The PDK used here is ASAP7 with modified .lib files: the timing, capacitance and power values were changed, while the .lef, .gds and wire RC files are unchanged. All results below are for the modified .lib, and differ from what the original PDK gives.

--- src/rtl/seven_seg_pkg.sv ---
// Shared types, constants and the hex-to-segment decode for the 7-segment
// scan controller. Segment vectors are active-low, [6]=CA ... [0]=CG.
package seven_seg_pkg;

  typedef enum logic {S_DEAD, S_LIT} scan_state_t;

  localparam logic [6:0] SEG_OFF = 7'h7F;

  function automatic logic [6:0] hex2seg(input logic [3:0] hex);
    logic [6:0] seg;
    case (hex)
      4'h0: seg = 7'b0000001;
      4'h1: seg = 7'b1001111;
      4'h2: seg = 7'b0010010;
      4'h3: seg = 7'b0000110;
      4'h4: seg = 7'b1001100;
      4'h5: seg = 7'b0100100;
      4'h6: seg = 7'b0100000;
      4'h7: seg = 7'b0001111;
      4'h8: seg = 7'b0000000;
      4'h9: seg = 7'b0000100;
      4'hA: seg = 7'b0001000;
      4'hB: seg = 7'b1100000;
      4'hC: seg = 7'b0110001;
      4'hD: seg = 7'b1000010;
      4'hE: seg = 7'b0110000;
      default: seg = 7'b0111000;
    endcase
    return seg;
  endfunction

endpackage

--- src/rtl/seven_seg_decode.sv ---
// Combinational decode of one selected digit into active-low pin levels.
//   digit : hex nibble of the selected digit
//   dp    : decimal point request, 1 = lit
//   seg   : active-low segments, [6]=CA ... [0]=CG
//   dp_n  : active-low decimal point
module seven_seg_decode
  import seven_seg_pkg::*;
(
  input  logic [3:0] digit,
  input  logic       dp,
  output logic [6:0] seg,
  output logic       dp_n
);

  assign seg  = hex2seg(digit);
  assign dp_n = ~dp;

endmodule

--- src/rtl/seven_seg_scan_ctrl.sv ---
// Time-multiplexed 7-segment scan controller with dead-time anti-ghosting,
// 16-level PWM brightness and frame-synchronous (tear-free) input shadowing.
//   clk, rstn     : core clock, asynchronous active-low reset
//   i_digits      : hex nibble per digit, [3:0] = digit 0
//   i_dp          : decimal point per digit, 1 = lit
//   i_digit_en    : per-digit enable, 1 = lit
//   i_brightness  : duty = (i_brightness+1)/16
//   i_blank       : force dark without disturbing the scan timing
//   o_an          : anodes, active-low, at most one low at a time
//   o_seg, o_dp   : active-low segments / decimal point
//   o_frame_tick  : one-clock pulse when the shadow registers reload
module seven_seg_scan_ctrl
  import seven_seg_pkg::*;
#(
  parameter int NUM_DIGITS  = 8,
  parameter int DEAD_CYCLES = 16,
  parameter int SUB_CYCLES  = 96
) (
  input  logic                    clk,
  input  logic                    rstn,
  input  logic [4*NUM_DIGITS-1:0] i_digits,
  input  logic [NUM_DIGITS-1:0]   i_dp,
  input  logic [NUM_DIGITS-1:0]   i_digit_en,
  input  logic [3:0]              i_brightness,
  input  logic                    i_blank,
  output logic [NUM_DIGITS-1:0]   o_an,
  output logic [6:0]              o_seg,
  output logic                    o_dp,
  output logic                    o_frame_tick
);

  localparam int IDX_W = (NUM_DIGITS > 1) ? $clog2(NUM_DIGITS) : 1;
  localparam int DW    = $clog2(DEAD_CYCLES + 1);
  localparam int SW    = $clog2(SUB_CYCLES + 1);

  scan_state_t             state;
  logic [IDX_W-1:0]        idx;
  logic [DW-1:0]           dead_cnt;
  logic [SW-1:0]           sub_cnt;
  logic [3:0]              pwm_cnt;
  logic                    boot_load;

  logic [4*NUM_DIGITS-1:0] sh_digits;
  logic [NUM_DIGITS-1:0]   sh_dp;
  logic [NUM_DIGITS-1:0]   sh_en;
  logic [3:0]              sh_bright;

  logic [3:0]              cur_digit;
  logic                    cur_dp;
  logic                    cur_en;
  logic [NUM_DIGITS-1:0]   an_onehot;
  logic                    sub_wrap;
  logic                    last_digit;
  logic                    load;
  logic                    lit;
  logic                    seg_on;
  logic [6:0]              dec_seg;
  logic                    dec_dp_n;

  always_comb begin
    cur_digit = '0;
    cur_dp    = 1'b0;
    cur_en    = 1'b0;
    an_onehot = '0;
    for (int unsigned k = 0; k < NUM_DIGITS; k++) begin
      if (idx == IDX_W'(k)) begin
        cur_digit    = sh_digits[4*k +: 4];
        cur_dp       = sh_dp[k];
        cur_en       = sh_en[k];
        an_onehot[k] = 1'b1;
      end
    end
  end

  assign sub_wrap   = (sub_cnt == SW'(SUB_CYCLES - 1));
  assign last_digit = (idx == IDX_W'(NUM_DIGITS - 1));
  // Reload on the slot-end edge of the last digit, or on the very first
  // dead-time clock after reset so the display never starts from zeros.
  assign load       = ((state == S_DEAD) && boot_load) ||
                      ((state == S_LIT) && sub_wrap && (pwm_cnt == 4'hF) && last_digit);
  assign lit        = (state == S_LIT) && cur_en && !i_blank;
  assign seg_on     = lit && (pwm_cnt <= sh_bright);

  seven_seg_decode u_decode (
    .digit (cur_digit),
    .dp    (cur_dp),
    .seg   (dec_seg),
    .dp_n  (dec_dp_n)
  );

  always_ff @(posedge clk or negedge rstn) begin
    if (!rstn) begin
      state        <= S_DEAD;
      idx          <= '0;
      dead_cnt     <= '0;
      sub_cnt      <= '0;
      pwm_cnt      <= '0;
      boot_load    <= 1'b1;
      sh_digits    <= '0;
      sh_dp        <= '0;
      sh_en        <= '0;
      sh_bright    <= '0;
      o_an         <= '1;
      o_seg        <= SEG_OFF;
      o_dp         <= 1'b1;
      o_frame_tick <= 1'b0;
    end else begin
      o_an         <= lit ? ~an_onehot : '1;
      o_seg        <= seg_on ? dec_seg : SEG_OFF;
      o_dp         <= seg_on ? dec_dp_n : 1'b1;
      o_frame_tick <= load;

      if (load) begin
        sh_digits <= i_digits;
        sh_dp     <= i_dp;
        sh_en     <= i_digit_en;
        sh_bright <= i_brightness;
        boot_load <= 1'b0;
      end

      case (state)
        S_DEAD: begin
          if (dead_cnt == DW'(DEAD_CYCLES - 1)) begin
            dead_cnt <= '0;
            sub_cnt  <= '0;
            pwm_cnt  <= '0;
            state    <= S_LIT;
          end else begin
            dead_cnt <= dead_cnt + DW'(1);
          end
        end
        S_LIT: begin
          if (sub_wrap) begin
            sub_cnt <= '0;
            pwm_cnt <= pwm_cnt + 4'd1;
            if (pwm_cnt == 4'hF) begin
              state <= S_DEAD;
              idx   <= last_digit ? '0 : idx + IDX_W'(1);
            end
          end else begin
            sub_cnt <= sub_cnt + SW'(1);
          end
        end
      endcase
    end
  end

endmodule

--- config.mk ---
export PLATFORM = asap7
export DESIGN_NAME = seven_seg_scan_ctrl
export DESIGN_NICKNAME = d
export VERILOG_FILES = /design/src/rtl/seven_seg_pkg.sv /design/src/rtl/seven_seg_decode.sv /design/src/rtl/seven_seg_scan_ctrl.sv
export SDC_FILE = /design/constraint.sdc
export NUM_CORES = 1
export LEC_CHECK = 0
export BC_NLDM_LIB_FILES = /design/modified/asap7sc7p5t_AO_RVT_FF_nldm_211120.lib /design/modified/asap7sc7p5t_INVBUF_RVT_FF_nldm_220122.lib /design/modified/asap7sc7p5t_OA_RVT_FF_nldm_211120.lib /design/modified/asap7sc7p5t_SIMPLE_RVT_FF_nldm_211120.lib /design/modified/asap7sc7p5t_SEQ_RVT_FF_nldm_220123.lib
export BUFFER_PORTS_ARGS = -buffer_cell BUFx2_ASAP7_75t_R
export CAP_MARGIN = 25
export CORE_ASPECT_RATIO = 0.9
export CORE_MARGIN = 0.5
export CORE_UTILIZATION = 35
export CORNER = BC
export CTS_CLUSTER_SIZE = 20
export DETAILED_ROUTE_END_ITERATION = 16
export HOLD_SLACK_MARGIN = 5.0
export PLACE_DENSITY_LB_ADDON = 0.08
export SYNTH_ARGS = -nofsm -noshare
export SYNTH_HDL_FRONTEND = slang
export SYNTH_SLANG_ARGS = --single-unit
--- constraint.sdc ---
# times in ps, capacitances in fF
create_clock -name clk -period 260 [get_ports clk]
set_clock_uncertainty 15 [all_clocks]
set_input_delay 65 -clock clk [delete_from_list [all_inputs] [get_ports clk]]
set_output_delay 65 -clock clk [all_outputs]
set_load 3 [all_outputs]
--- asap7_excerpts/config.mk ---
# Some lines of asap7/config.mk
# A value set with ?= is a default, which the design's own settings replace.
export DONT_USE_CELLS          = *x1p*_ASAP7* *xp*_ASAP7*
export DONT_USE_CELLS          += SDF* ICG*
export PLACE_DENSITY ?= 0.60
export MIN_ROUTING_LAYER       ?= M2
export MIN_CLK_ROUTING_LAYER   ?= M4
export MAX_ROUTING_LAYER       ?= M7
--- asap7_excerpts/tech.lef ---
# Some lines of asap7/lef/asap7_tech_1x_201209.lef
LAYER M1
  TYPE ROUTING ;
  DIRECTION VERTICAL ;
  PITCH 0.036 ;
  WIDTH 0.018 ;
END M1
LAYER M2
  TYPE ROUTING ;
  DIRECTION HORIZONTAL ;
  WIDTH 0.018 ;
  PITCH 0.045 0.036 ;
END M2
LAYER M3
  TYPE ROUTING ;
  DIRECTION VERTICAL ;
  PITCH 0.036 ;
  WIDTH 0.018 ;
END M3
LAYER M4
  TYPE ROUTING ;
  DIRECTION HORIZONTAL ;
  PITCH 0.048 ;
  WIDTH 0.024 ;
END M4
LAYER M5
  TYPE ROUTING ;
  DIRECTION VERTICAL ;
  PITCH 0.048 ;
  WIDTH 0.024 ;
END M5
LAYER M6
  TYPE ROUTING ;
  DIRECTION HORIZONTAL ;
  PITCH 0.064 ;
  WIDTH 0.032 ;
END M6
LAYER M7
  TYPE ROUTING ;
  DIRECTION VERTICAL ;
  PITCH 0.064 ;
  WIDTH 0.032 ;
  TYPE ROUTING ;
  DIRECTION VERTICAL ;
END M7
# Some lines of asap7/lef/asap7sc7p5t_28_R_1x_220121a.lef
SITE asap7sc7p5t
  CLASS CORE ;
  SIZE 0.054 BY 0.270 ;
END asap7sc7p5t
--- asap7_excerpts/setRC.tcl ---
# Some lines of asap7/setRC.tcl
# Resistance in kohm and capacitance in fF, per um of wire. Final timing uses extracted values instead.
set_layer_rc -layer M2 -resistance 4.62311E-02 -capacitance 1.84542E-01
set_layer_rc -layer M3 -resistance 3.63251E-02 -capacitance 1.53955E-01
set_layer_rc -layer M4 -resistance 2.03083E-02 -capacitance 1.89434E-01
set_layer_rc -layer M5 -resistance 1.93005E-02 -capacitance 1.71593E-01
set_layer_rc -layer M6 -resistance 1.18619E-02 -capacitance 1.76146E-01
set_layer_rc -layer M7 -resistance 1.25311E-02 -capacitance 1.47030E-01
set_wire_rc -signal -resistance 3.23151E-02 -capacitance 1.73323E-01
set_wire_rc -clock -resistance 5.13971E-02 -capacitance 1.44549E-01
--- asap7_excerpts/modified/cells.lib ---
/* modified .lib (not the original values) */
/* An excerpt, not the whole library; the values are the modified ones that the flow read. It holds,
   for a selection of cell families, the type with the most instances after synthesis. It also
   covers part of the worst setup path after layout. Some of that path's arcs have their delay
   table, with only the index points near the path's slews and loads. Further tables are examples,
   with their first few index points only. Units and nominal conditions, the same in each file, are
   given once. Everything else is left out. */
/* /design/modified/asap7sc7p5t_AO_RVT_FF_nldm_211120.lib (modified) */
library (asap7sc7p5t_AO_RVT_FF_nldm_211120) {
  delay_model : table_lookup;
  capacitive_load_unit (1,ff);
  leakage_power_unit : "1pW";
  time_unit : "1ps";
  voltage_unit : "1V";
  nom_voltage : 0.77;
  lu_table_template (delay_template_7x7_x1) {
    variable_1 : input_net_transition;
    variable_2 : total_output_net_capacitance;
  }
  power_lut_template (power_template_7x7_x1) {
    variable_1 : input_transition_time;
    variable_2 : total_output_net_capacitance;
  }
  cell (AO21x2_ASAP7_75t_R) {
    area : 0.10206;
    leakage_power () {
      value : 90.8015;
    }
    pin (Y) {
      direction : output;
      function : "(A1 * A2) + (B)";
      max_capacitance : 92.16;
      timing () {
        related_pin : "A2";
        timing_sense : positive_unate;
        timing_type : combinational;
        cell_rise (delay_template_7x7_x1) {
          index_1 ("40, 80");
          index_2 ("1.44, 2.88");
          values ( \
            "15.1413, 16.8313", \
            "18.3313, 20.0661" \
          );
        }
      }
      internal_power () {
        related_pin : "B";
        when : "(!A1 * !A2)";
        rise_power (power_template_7x7_x1) {
          index_1 ("5, 10");
          index_2 ("1.44, 2.88");
          values ( \
            "0.177915, 0.186823", \
            "0.168902, 0.175749" \
          );
        }
      }
    }
    pin (A1) {
      direction : input;
      capacitance : 0.632028;
      rise_capacitance : 0.632028;
      fall_capacitance : 0.625165;
    }
    pin (A2) {
      direction : input;
      capacitance : 0.648269;
      rise_capacitance : 0.648192;
      fall_capacitance : 0.648269;
    }
    pin (B) {
      direction : input;
      capacitance : 0.648527;
      rise_capacitance : 0.641188;
      fall_capacitance : 0.648527;
    }
  }
}
/* /design/modified/asap7sc7p5t_INVBUF_RVT_FF_nldm_220122.lib (modified) */
library (asap7sc7p5t_INVBUF_RVT_FF_nldm_211120) {
  lu_table_template (delay_template_7x7_x1) {
    variable_1 : input_net_transition;
    variable_2 : total_output_net_capacitance;
  }
  cell (BUFx2_ASAP7_75t_R) {
    area : 0.0729;
    leakage_power () {
      value : 60.0152;
    }
    pin (Y) {
      direction : output;
      function : "A";
      max_capacitance : 92.16;
    }
    pin (A) {
      direction : input;
      capacitance : 0.588583;
      rise_capacitance : 0.588583;
      fall_capacitance : 0.58824;
    }
  }
  cell (BUFx6f_ASAP7_75t_R) {
    area : 0.1458;
    pin (Y) {
      direction : output;
      function : "A";
      max_capacitance : 184.32;
      timing () {
        related_pin : "A";
        timing_sense : positive_unate;
        timing_type : combinational;
        cell_rise (delay_template_7x7_x1) {
          index_1 ("20, 40");
          index_2 ("23.04, 46.08");
          values ( \
            "23.0689, 32.5751", \
            "26.338, 35.8899" \
          );
        }
      }
    }
    pin (A) {
      direction : input;
      capacitance : 1.35982;
      rise_capacitance : 1.35982;
      fall_capacitance : 1.35621;
    }
  }
  cell (INVx1_ASAP7_75t_R) {
    area : 0.04374;
    leakage_power () {
      value : 17.2866;
    }
    pin (Y) {
      direction : output;
      function : "!A";
      max_capacitance : 46.08;
      timing () {
        related_pin : "A";
        timing_sense : negative_unate;
        timing_type : combinational;
        cell_rise (delay_template_7x7_x1) {
          index_1 ("5, 10, 20");
          index_2 ("0.72, 1.44");
          values ( \
            "3.96401, 5.47127", \
            "5.09206, 6.75476", \
            "6.68848, 8.89704" \
          );
        }
      }
    }
    pin (A) {
      direction : input;
      capacitance : 0.704227;
      rise_capacitance : 0.704188;
      fall_capacitance : 0.704227;
    }
  }
}
/* /design/modified/asap7sc7p5t_OA_RVT_FF_nldm_211120.lib (modified) */
library (asap7sc7p5t_OA_RVT_FF_nldm_211120) {
  lu_table_template (delay_template_7x7_x1) {
    variable_1 : input_net_transition;
    variable_2 : total_output_net_capacitance;
  }
  cell (OAI21x1_ASAP7_75t_R) {
    area : 0.11664;
    leakage_power () {
      value : 41.2086;
    }
    pin (Y) {
      direction : output;
      function : "(!A1 * !A2) + (!B)";
      max_capacitance : 46.08;
      timing () {
        related_pin : "A1";
        timing_sense : negative_unate;
        timing_type : combinational;
        cell_rise (delay_template_7x7_x1) {
          index_1 ("5, 10");
          index_2 ("0.72, 1.44");
          values ( \
            "4.2695, 5.34242", \
            "5.11253, 6.16862" \
          );
        }
      }
    }
    pin (A1) {
      direction : input;
      capacitance : 1.16486;
      rise_capacitance : 1.16486;
      fall_capacitance : 1.15142;
    }
    pin (A2) {
      direction : input;
      capacitance : 1.01418;
      rise_capacitance : 1.01295;
      fall_capacitance : 1.01418;
    }
    pin (B) {
      direction : input;
      capacitance : 1.29616;
      rise_capacitance : 1.29557;
      fall_capacitance : 1.29616;
    }
  }
}
/* /design/modified/asap7sc7p5t_SIMPLE_RVT_FF_nldm_211120.lib (modified) */
library (asap7sc7p5t_SIMPLE_RVT_FF_nldm_250407) {
  lu_table_template (delay_template_7x7) {
    variable_1 : input_net_transition;
    variable_2 : total_output_net_capacitance;
  }
  power_lut_template (power_template_7x7) {
    variable_1 : input_transition_time;
    variable_2 : total_output_net_capacitance;
  }
  cell (AND2x2_ASAP7_75t_R) {
    area : 0.08748;
    cell_leakage_power : 74.9394;
    leakage_power () {
      value : 74.9394;
    }
    pin (Y) {
      direction : output;
      function : "(A * B)";
      max_capacitance : 92.16;
      timing () {
        related_pin : "A";
        timing_sense : positive_unate;
        timing_type : combinational;
        cell_rise (delay_template_7x7) {
          index_1 ("5, 10");
          index_2 ("1.44, 2.88, 5.76");
          values ( \
            "8.35609, 9.7869, 12.2551", \
            "8.91383, 10.3433, 12.8082" \
          );
        }
      }
    }
    pin (A) {
      direction : input;
      capacitance : 0.593803;
      rise_capacitance : 0.593803;
      fall_capacitance : 0.581948;
    }
    pin (B) {
      direction : input;
      capacitance : 0.605862;
      rise_capacitance : 0.604946;
      fall_capacitance : 0.605862;
    }
  }
  cell (MAJx2_ASAP7_75t_R) {
    area : 0.13122;
    cell_leakage_power : 54.277;
    leakage_power () {
      value : 54.277;
    }
    pin (Y) {
      direction : output;
      function : "(A * B) + (A * C) + (B * C)";
      max_capacitance : 92.16;
      timing () {
        related_pin : "A";
        timing_sense : positive_unate;
        timing_type : combinational;
        cell_rise (delay_template_7x7) {
          index_1 ("5, 10");
          index_2 ("1.44, 2.88");
          values ( \
            "11.5546, 13.3423", \
            "12.5588, 14.3437" \
          );
        }
      }
    }
    pin (A) {
      direction : input;
      capacitance : 0.534672;
      rise_capacitance : 0.534672;
      fall_capacitance : 0.534424;
    }
    pin (B) {
      direction : input;
      capacitance : 1.01307;
      rise_capacitance : 1.00412;
      fall_capacitance : 1.01307;
    }
    pin (C) {
      direction : input;
      capacitance : 0.872419;
      rise_capacitance : 0.870353;
      fall_capacitance : 0.872419;
    }
  }
  cell (NAND2x1_ASAP7_75t_R) {
    area : 0.08748;
    cell_leakage_power : 56.9578;
    leakage_power () {
      value : 56.9578;
    }
    pin (Y) {
      direction : output;
      function : "(!A) + (!B)";
      max_capacitance : 46.08;
      timing () {
        related_pin : "A";
        timing_sense : negative_unate;
        timing_type : combinational;
        cell_rise (delay_template_7x7) {
          index_1 ("5, 10, 20");
          index_2 ("0.72, 1.44, 2.88");
          values ( \
            "5.58356, 7.02518, 9.8275", \
            "6.76367, 8.2139, 11.0353", \
            "8.8519, 10.5774, 13.5101" \
          );
        }
      }
    }
    pin (A) {
      direction : input;
      capacitance : 0.884764;
      rise_capacitance : 0.884764;
      fall_capacitance : 0.857154;
    }
    pin (B) {
      direction : input;
      capacitance : 0.886051;
      rise_capacitance : 0.884731;
      fall_capacitance : 0.886051;
    }
  }
  cell (NOR2x1_ASAP7_75t_R) {
    area : 0.08748;
    cell_leakage_power : 27.065;
    leakage_power () {
      value : 27.065;
    }
    pin (Y) {
      direction : output;
      function : "(!A * !B)";
      max_capacitance : 46.08;
      timing () {
        related_pin : "B";
        timing_sense : negative_unate;
        timing_type : combinational;
        cell_rise (delay_template_7x7) {
          index_1 ("10, 20, 40");
          index_2 ("0.72, 1.44");
          values ( \
            "5.14552, 6.60107", \
            "6.38312, 8.33175", \
            "8.04118, 10.5741" \
          );
        }
      }
      internal_power () {
        related_pin : "B";
        rise_power (power_template_7x7) {
          index_1 ("5, 10, 20");
          index_2 ("0.72, 1.44, 2.88");
          values ( \
            "0.431255, 0.441221, 0.449237", \
            "0.420174, 0.428439, 0.439331", \
            "0.418216, 0.42241, 0.429356" \
          );
        }
      }
    }
    pin (A) {
      direction : input;
      capacitance : 1.00228;
      rise_capacitance : 0.96853;
      fall_capacitance : 1.00228;
    }
    pin (B) {
      direction : input;
      capacitance : 1.01585;
      rise_capacitance : 1.01585;
      fall_capacitance : 1.01405;
    }
  }
  cell (OR4x1_ASAP7_75t_R) {
    area : 0.10206;
    cell_leakage_power : 36.1938;
    leakage_power () {
      value : 36.1938;
    }
    pin (Y) {
      direction : output;
      function : "(A) + (B) + (C) + (D)";
      max_capacitance : 46.08;
      timing () {
        related_pin : "D";
        timing_sense : positive_unate;
        timing_type : combinational;
        cell_fall (delay_template_7x7) {
          index_1 ("20, 40, 80");
          index_2 ("2.88, 5.76");
          values ( \
            "21.9256, 26.8289", \
            "23.4791, 28.4242", \
            "25.7133, 30.7651" \
          );
        }
      }
    }
    pin (A) {
      direction : input;
      capacitance : 0.558391;
      rise_capacitance : 0.558391;
      fall_capacitance : 0.557073;
    }
    pin (B) {
      direction : input;
      capacitance : 0.521598;
      rise_capacitance : 0.511822;
      fall_capacitance : 0.521598;
    }
    pin (C) {
      direction : input;
      capacitance : 0.520484;
      rise_capacitance : 0.509716;
      fall_capacitance : 0.520484;
    }
    pin (D) {
      direction : input;
      capacitance : 0.535877;
      rise_capacitance : 0.52417;
      fall_capacitance : 0.535877;
    }
  }
  cell (OR5x1_ASAP7_75t_R) {
    area : 0.11664;
    pin (Y) {
      direction : output;
      function : "(A) + (B) + (C) + (D) + (E)";
      max_capacitance : 46.08;
      timing () {
        related_pin : "E";
        timing_sense : positive_unate;
        timing_type : combinational;
        cell_fall (delay_template_7x7) {
          index_1 ("10, 20, 40");
          index_2 ("1.44, 2.88");
          values ( \
            "22.0169, 25.2176", \
            "22.9202, 26.1164", \
            "24.4035, 27.6031" \
          );
        }
      }
    }
    pin (A) {
      direction : input;
      capacitance : 0.482239;
      rise_capacitance : 0.482239;
      fall_capacitance : 0.480621;
    }
    pin (B) {
      direction : input;
      capacitance : 0.444106;
      rise_capacitance : 0.434421;
      fall_capacitance : 0.444106;
    }
    pin (C) {
      direction : input;
      capacitance : 0.442403;
      rise_capacitance : 0.432248;
      fall_capacitance : 0.442403;
    }
    pin (D) {
      direction : input;
      capacitance : 0.442748;
      rise_capacitance : 0.431804;
      fall_capacitance : 0.442748;
    }
    pin (E) {
      direction : input;
      capacitance : 0.477402;
      rise_capacitance : 0.465761;
      fall_capacitance : 0.477402;
    }
  }
  cell (TIEHIx1_ASAP7_75t_R) {
    area : 0.04374;
    cell_leakage_power : 0.527556;
    leakage_power () {
      value : 0.527556;
    }
    pin (H) {
      direction : output;
      function : "1";
    }
  }
  cell (XNOR2x2_ASAP7_75t_R) {
    area : 0.16038;
    cell_leakage_power : 109.599;
    leakage_power () {
      value : 109.599;
    }
    pin (Y) {
      direction : output;
      function : "(A * B) + (!A * !B)";
      max_capacitance : 92.16;
      timing () {
        related_pin : "A";
        timing_sense : non_unate;
        timing_type : combinational;
        cell_rise (delay_template_7x7) {
          index_1 ("5, 10");
          index_2 ("1.44, 2.88, 5.76");
          values ( \
            "16.3809, 18.1721, 21.3881", \
            "17.2937, 19.0892, 22.3019" \
          );
        }
      }
    }
    pin (A) {
      direction : input;
      capacitance : 0.974016;
      rise_capacitance : 0.968247;
      fall_capacitance : 0.974016;
    }
    pin (B) {
      direction : input;
      capacitance : 0.912906;
      rise_capacitance : 0.912906;
      fall_capacitance : 0.826395;
    }
  }
}
/* /design/modified/asap7sc7p5t_SEQ_RVT_FF_nldm_220123.lib (modified) */
library (asap7sc7p5t_SEQ_RVT_FF_nldm_220123) {
  lu_table_template (delay_template_7x7) {
    variable_1 : input_net_transition;
    variable_2 : total_output_net_capacitance;
  }
  power_lut_template (passive_power_template_7x1) {
    variable_1 : input_transition_time;
  }
  cell (DFFASRHQNx1_ASAP7_75t_R) {
    area : 0.37908;
    leakage_power () {
      value : 72.455;
    }
    pin (QN) {
      direction : output;
      function : "IQN";
      max_capacitance : 46.08;
      timing () {
        related_pin : "CLK";
        timing_sense : non_unate;
        timing_type : rising_edge;
        cell_fall (delay_template_7x7) {
          index_1 ("5, 10, 20");
          index_2 ("2.88, 5.76, 11.52");
          values ( \
            "28.9891, 34.9617, 44.5939", \
            "29.9426, 35.9134, 45.5453", \
            "31.6814, 37.6526, 47.2828" \
          );
        }
      }
    }
    pin (CLK) {
      direction : input;
      capacitance : 0.477994;
      rise_capacitance : 0.477994;
      fall_capacitance : 0.47781;
      internal_power () {
        when : "(!D * !RESETN * !SETN * !QN)";
        rise_power (passive_power_template_7x1) {
          index_1 ("5, 10, 20");
          values ( \
            "0.317775, 0.313177, 0.308723" \
          );
        }
      }
    }
    pin (D) {
      direction : input;
      capacitance : 0.592258;
      rise_capacitance : 0.592258;
      fall_capacitance : 0.589485;
    }
    pin (RESETN) {
      direction : input;
      capacitance : 0.762764;
      rise_capacitance : 0.762764;
      fall_capacitance : 0.760288;
    }
    pin (SETN) {
      direction : input;
      capacitance : 1.10624;
      rise_capacitance : 1.104;
      fall_capacitance : 1.10624;
    }
    ff (IQN,IQNN) {
      clear : "!SETN";
      clocked_on : "CLK";
      next_state : "!D";
      preset : "!RESETN";
    }
  }
}
The following results are with the modified .lib, not the original.
Word level (Yosys, flattened, before mapping) --
Memories as Yosys holds them, arrays and structs flattened. Cells that the tools add are included.
Storage, ports and cells: output and inout bits 17, logic and storage cells 94, memories 1, bits in latches 0, bits in read-only memories 112, input port bits 55, flip-flop bits (word level) 90, memory bits (writable) 0
Memories:
- (no name shown) | depth 16, bits a word 7, read ports 1, clocked after memory_dff 0, write ports 0, line seven_seg_pkg.sv:11 | case (hex)
Operators by class: add/sub/neg operators 4, multiplexer cells 47, equal/unequal tests 12, $mul 0, divide/modulo/power cells 0, bitwise logic cells 3, shift operators 0, order comparisons 1, reduce and logical (&&, ||, !) cells 12
Operators by type and width (number):
- 2-to-1 mux 4 bit | 10
- 2-to-1 mux 1 bit | 28
- 2-to-1 mux 7 bit | 3
- one-hot mux 7 bit (2 select lines) | 1
- == test 3 bit, second input constant | 4
- 2-to-1 mux 8 bit | 1
- inverter 8 bit | 1
- one-hot mux 4 bit (2 select lines) | 1
- adder 7 x 1 -> 7 bit, second input constant | 1
- == test 7 bit, second input constant | 1
- logical AND 1 bit | 7
- == test 3 x 2 -> 1 bit, second input constant | 2
- adder 5 x 1 -> 5 bit, second input constant | 1
- == test 5 x 4 -> 1 bit, second input constant | 1
- 2-to-1 mux 5 bit | 1
- adder 4 x 1 -> 4 bit, second input constant | 1
- == test 4 bit, second input constant | 1
- less-or-equal comparator 4 bit | 1
- != test 2 x 1 -> 1 bit, second input constant | 2
- adder 3 x 1 -> 3 bit, second input constant | 1
- == test 3 x 1 -> 1 bit, second input constant | 1
- logical NOT 3 bit | 1
- 2-to-1 mux 3 bit | 1
- AND reduction 3 bit | 1
- 5 further kinds | 6

Longest topological paths before layout --
word-level depth 13, gate-level depth with buffers 10

Hierarchy --
From an unflattened synthesis, not the netlist that was laid out.
Unflattened totals: cells, all modules 439, area, all modules 66.004 µm²
Modules (own cells, without submodules):
- seven_seg_scan_ctrl | sequential area each 34.117 µm², cells an instance 406, times used 1, area an instance 62.781 µm²
- seven_seg_decode | sequential area each 0.000 µm², cells an instance 33, times used 1, area an instance 3.222 µm²

Least setup slack after synthesis --
OpenSTA, ideal clock, no wires.
kind register to register, from reg sub_cnt[0], to reg sh_bright[0], setup slack 67.8 ps, stages on the path, launching flop included 11, required time 236.0 ps, arrival 168.3 ps, setup time 9.0 ps, path through DFFASRHQNx1 -> BUFx6f -> OR4x1 -> OR5x1 -> OR3x2 -> NOR2x1 -> AO21x1 -> BUFx6f -> BUFx12f -> BUFx6f -> AO21x2
Between the ends: word-level cells in the longest chain between the ends 5
RTL lines:
- start: declaration | line seven_seg_scan_ctrl.sv:39 | logic [SW-1:0] sub_cnt;
- start signal: assignment | line seven_seg_scan_ctrl.sv:141 | sub_cnt <= sub_cnt + SW'(1);
- == test 7 bit | line seven_seg_scan_ctrl.sv:75 | assign sub_wrap = (sub_cnt == SW'(SUB_CYCLES - 1));
- logical AND 1 bit (3 in a row) | line seven_seg_scan_ctrl.sv:80 | ((state == S_LIT) && sub_wrap && (pwm_cnt == 4'hF) && last_digit);
- logical OR 1 bit | line seven_seg_scan_ctrl.sv:79 | assign load = ((state == S_DEAD) && boot_load) ||
- end signal: assignment | line seven_seg_scan_ctrl.sv:117 | sh_bright <= i_brightness;
- end: declaration | line seven_seg_scan_ctrl.sv:46 | logic [3:0] sh_bright;
Every way passes these cells. A chain may end at the register's enable or synchronous reset.

Worst setup path in the final report --
from reg sub_cnt[0], to reg sh_digits[15]
Between the ends: word-level cells in the longest chain between the ends 5
RTL lines:
- == test 7 bit | line seven_seg_scan_ctrl.sv:75
- logical AND 1 bit (3 in a row) | line seven_seg_scan_ctrl.sv:80
- logical OR 1 bit | line seven_seg_scan_ctrl.sv:79
- end signal: assignment | line seven_seg_scan_ctrl.sv:114 | sh_digits <= i_digits;
- end: declaration | line seven_seg_scan_ctrl.sv:43 | logic [4*NUM_DIGITS-1:0] sh_digits;
Every way passes these cells.

The excerpt's cells in the synthesized netlist --
Cells by type:
- DFFASRHQNx1 | number 90, total area 34.117 µm²
- NOR2x1 | number 59, total area 5.161 µm²
- AO21x2 | number 49, total area 5.001 µm²
- INVx1 | number 35, total area 1.531 µm²
- OR4x1 | number 24, total area 2.449 µm²
- AND2x2 | number 18, total area 1.575 µm²
- BUFx2 | number 15, total area 1.094 µm²
- OAI21x1 | number 14, total area 1.633 µm²
- NAND2x1 | number 14, total area 1.225 µm²
- XNOR2x2 | number 7, total area 1.123 µm²
- BUFx6f | number 6, total area 0.875 µm²
- MAJx2 | number 4, total area 0.525 µm²
- OR5x1 | number 1, total area 0.117 µm²
- TIEHIx1 | number 1, total area 0.044 µm²
- types not in the excerpt (21) | number 104, total area 10.935 µm²
- all cells | number 441, total area 67.403 µm²

Cell delays on the worst setup path of the routed design --
Extracted parasitics: loads include the wires, and delays are computed at the effective capacitance, not at the whole load.
Start of the path: kind register to register, launch clock arrival 43.3 ps
Arc by arc:
- DFFASRHQNx1 | arc CLK to QN, transitions rise to fall, wire delay to the input 0.0 ps, input transition 18.6 ps, output load 6.83 fF, arc delay 39.1 ps
- OR4x1 | arc D to Y, transitions fall to fall, wire delay to the input 0.3 ps, input transition 29.2 ps, output load 4.86 fF, arc delay 25.8 ps
- OR5x1 | arc E to Y, transitions fall to fall, wire delay to the input 0.6 ps, input transition 20.1 ps, output load 2.36 fF, arc delay 24.8 ps
- OR3x2 | arc C to Y, transitions fall to fall, wire delay to the input 0.5 ps, input transition 13.0 ps, output load 5.18 fF, arc delay 19.9 ps
- NOR2x1 | arc B to Y, transitions fall to rise, wire delay to the input 0.6 ps, input transition 13.0 ps, output load 1.33 fF, arc delay 6.8 ps
- AO21x2 | arc B to Y, transitions rise to rise, wire delay to the input 0.1 ps, input transition 8.8 ps, output load 13.98 fF, arc delay 17.7 ps
- BUFx6f | arc A to Y, transitions rise to rise, wire delay to the input 3.5 ps, input transition 34.3 ps, output load 33.10 fF, arc delay 21.9 ps
- AO21x2 | arc A2 to Y, transitions rise to rise, wire delay to the input 15.1 ps, input transition 58.1 ps, output load 0.72 fF, arc delay 15.7 ps
At the end point: arrival 235.5 ps, required time 280.4 ps, setup slack 44.9 ps

The following results are with the modified .lib, not the original.
==> results.cfg <==
[run_status]
run_status = finished clean

[timing]
finalCritPeriodShare = 0.827
drv_slew = 0
tns_ps = 0
rsz0062_at_grt = no
period_minus_slack_ps = 215
setup_viol_count_final = 0
finalHoldViolCount = 0
max_freq_ghz = 4.65
max_slew_margin = 0.703
tightest_slew_ps = 95.1

[floorplanning]
core_area_um2 = 189
die_h_um = 14.2
rows = 48
die_w_um = 15.6
start_util = 0.357
ios = 72
die_area_um2 = 221

[worst_setup_path]
cp_data_arrival_time_ps = 236
path_max_fanout = 35
cp_common_cell = AO21x2
crit_family = simple AND/OR/NAND/NOR gates
critPathCaptureType = flop
critPathLaunchType = flop
worst-setup-path-type = reg -> reg
rrSetupSlack_ps = 45
required_ps = 280
path_buf_inv = 1
cpPeakStageDelay_ps = 39
crit_slowest_cell = DFFASRHQNx1
path_cells = OR4x1 -> OR5x1 -> OR3x2 -> NOR2x1 -> AO21x2 -> BUFx6f -> AO21x2

[synth]
synth_largest_area_cell = DFFASRHQNx1
yosys-top-cells-count = DFFASRHQNx1 (90), NOR2x1 (59), AO21x2 (49)
synth_top_area_frac = 0.506
synth_cell_type_count = 35
ys.warnings.count = 1
syn_area_um2 = 67.4
synth_seq_cells = 90
synth_cells = 441
async_flop_share = 1.00
yosysSeqAreaShare = 0.506
synth_ff_type = DFFASRHQNx1
netlist_top_cells_area = DFFASRHQNx1 (51%), NOR2x1 (7.7%), AO21x2 (7.4%)
yosysMostFrequentCell = DFFASRHQNx1
syn_avg_cell_area_um2 = 0.153

[placed_design]
portBuffers = 71
dpl_cell_area_um2 = 77.3
routabilityCongestion = 0.552
dp_hpwl_um = 938
dp_cells = 678

[pwr]
worst_ir_drop_vdd_mv = 3.46
internal_power_mw = 0.558
clockPowerShare = 0.560
p_comb_frac = 0.053
p_sw_mw = 0.212
p_seq_frac = 0.387
swShare = 0.276
power_density_mw_per_mm2 = 9630
total_leakage_power_nw = 25.2

[worst_hold_path]
hold_path_class = reg -> reg

[layout]
antenna_cells = 0
areaGrowthSynthToFinish_pct = 18.8
drive_gt1_frac = 0.333
layout.nets = 648
fin_cells = 694
fin_area_um2 = 80.1

[clocking]
cts_resized = 0
cts_buffers = 9
clk_latency_ps = 44
clockRootBuffer = BUFx4
numClockSinks = 90
clkTransAtPathRegs_ps = 19
cts_setup_buffers = 0
h-tree-depth = 3
postCtsHoldBufs = 0
cts_tree = built
clockBufferDepth = 2

[global_routing]
m4_usage = 0.0198
grt_pass1_vias = 4268
grt_max_degree = 42
track_usage = 0.0754
grt-busiest-layer = M2
grt_pass1_wl_um = 2100
globalRouteOverflowTotal = 0
use_m3 = 0.139
grtUsagem2 = 0.189

[flow_run]
drv_cap = 0

[route]
wl_per_cell_um = 1.91
wl_um = 1320
ant_nets = 0
vias = 4459
via_per_inst = 6.43
drc = 0
drtIter0Drc = 155
dr.pass1.iters = 4
==> sequential cells by signal, indices dropped and copies added, names as in the netlist <==
signal        count
o_seg             7
o_dp              1
state             1
sh_digits        32
dead_cnt          5
idx               3
o_frame_tick      1
boot_load         1
sh_en             8
o_an              8
sh_bright         4
pwm_cnt           4
sh_dp             8
sub_cnt           7
==> final timing paths <==
path | from | endpoint | cells past startpoint
min in group asynchronous | rstn | pwm_cnt[3]$_DFFE_PN0P_ | 1
max in group asynchronous | rstn | boot_load$_DFFE_PN1P_ | 2
worst min-delay path | dead_cnt[4]$_DFFE_PN0N_ | dead_cnt[4]$_DFFE_PN0N_ | 1
worst max-delay path | sub_cnt[0]$_DFFE_PN0P_ | sh_digits[15]$_DFFE_PN0P_ | 7
worst max register to register | sub_cnt[0]$_DFFE_PN0P_ | sh_digits[15]$_DFFE_PN0P_ | 7
worst min register to register | dead_cnt[4]$_DFFE_PN0N_ | dead_cnt[4]$_DFFE_PN0N_ | 1
==> through the flow <==
step	util	hold slack (ps)	power, mW	setup WS (ps)
floorplan	-	6.63	0.318	67.8
global placement	0.409	7.67	0.349	55.2
detailed placement	0.409	8.36	0.349	53.7
CTS	0.424	8.47	0.779	49.9
global route	0.424	9.07	0.797	41.8
finish	0.424	8.09	0.771	44.9
==> cells by family after synthesis <==
family          synth area share
simple gates               0.214
compound gates             0.185
other cells             0.000649
fa+ha+maj                0.00779
buf+inv                   0.0675
flops                      0.506
xor+xnor                  0.0190
==> layout make-up <==
type | instances | area (um^2)
Sequential cell | 90 | 34.1
Timing Repair Buffer | 81 | 6.23
Clock inverter | 1 | 0.0729
Multi-Input combinational cell | 286 | 28.7
Clock buffer | 15 | 2.67
Tie cell | 90 | 3.94
Fill cell | 957 | 109
Tap cell | 96 | 2.80
Inverter | 35 | 1.53
==> metal layers <==
layer	wire, um	part of all wire
M6	0	0
M2	598	0.45
M7	0	0
M4	79	0.060
M3	609	0.46
M5	35	0.026
==> layout by cell type, fill, tap and decap left out, types with 14 or more instances in the layout <==
| master | instances |
|---|---|
| OAI21x1 | 14 |
| AND2x2 | 18 |
| AO21x1 | 24 |
| NAND2x1 | 14 |
| DFFASRHQNx1 | 90 |
| OR3x1 | 24 |
| OR4x1 | 24 |
| BUFx2 | 71 |
| TIEHIx1 | 90 |
| NOR2x1 | 59 |
| INVx1 | 35 |
| AO21x2 | 50 |
==> power by group through the flow <==
stage               Combinational (mW)  Sequential (mW)  Clock, mW
finish                          0.0411            0.298      0.431
global route                    0.0447            0.298      0.454
CTS                             0.0413            0.298      0.439
detailed placement              0.0412            0.308          0
global placement                0.0411            0.308          0
floorplan                       0.0107            0.308          0
Power figures use the tool's default switching activity.
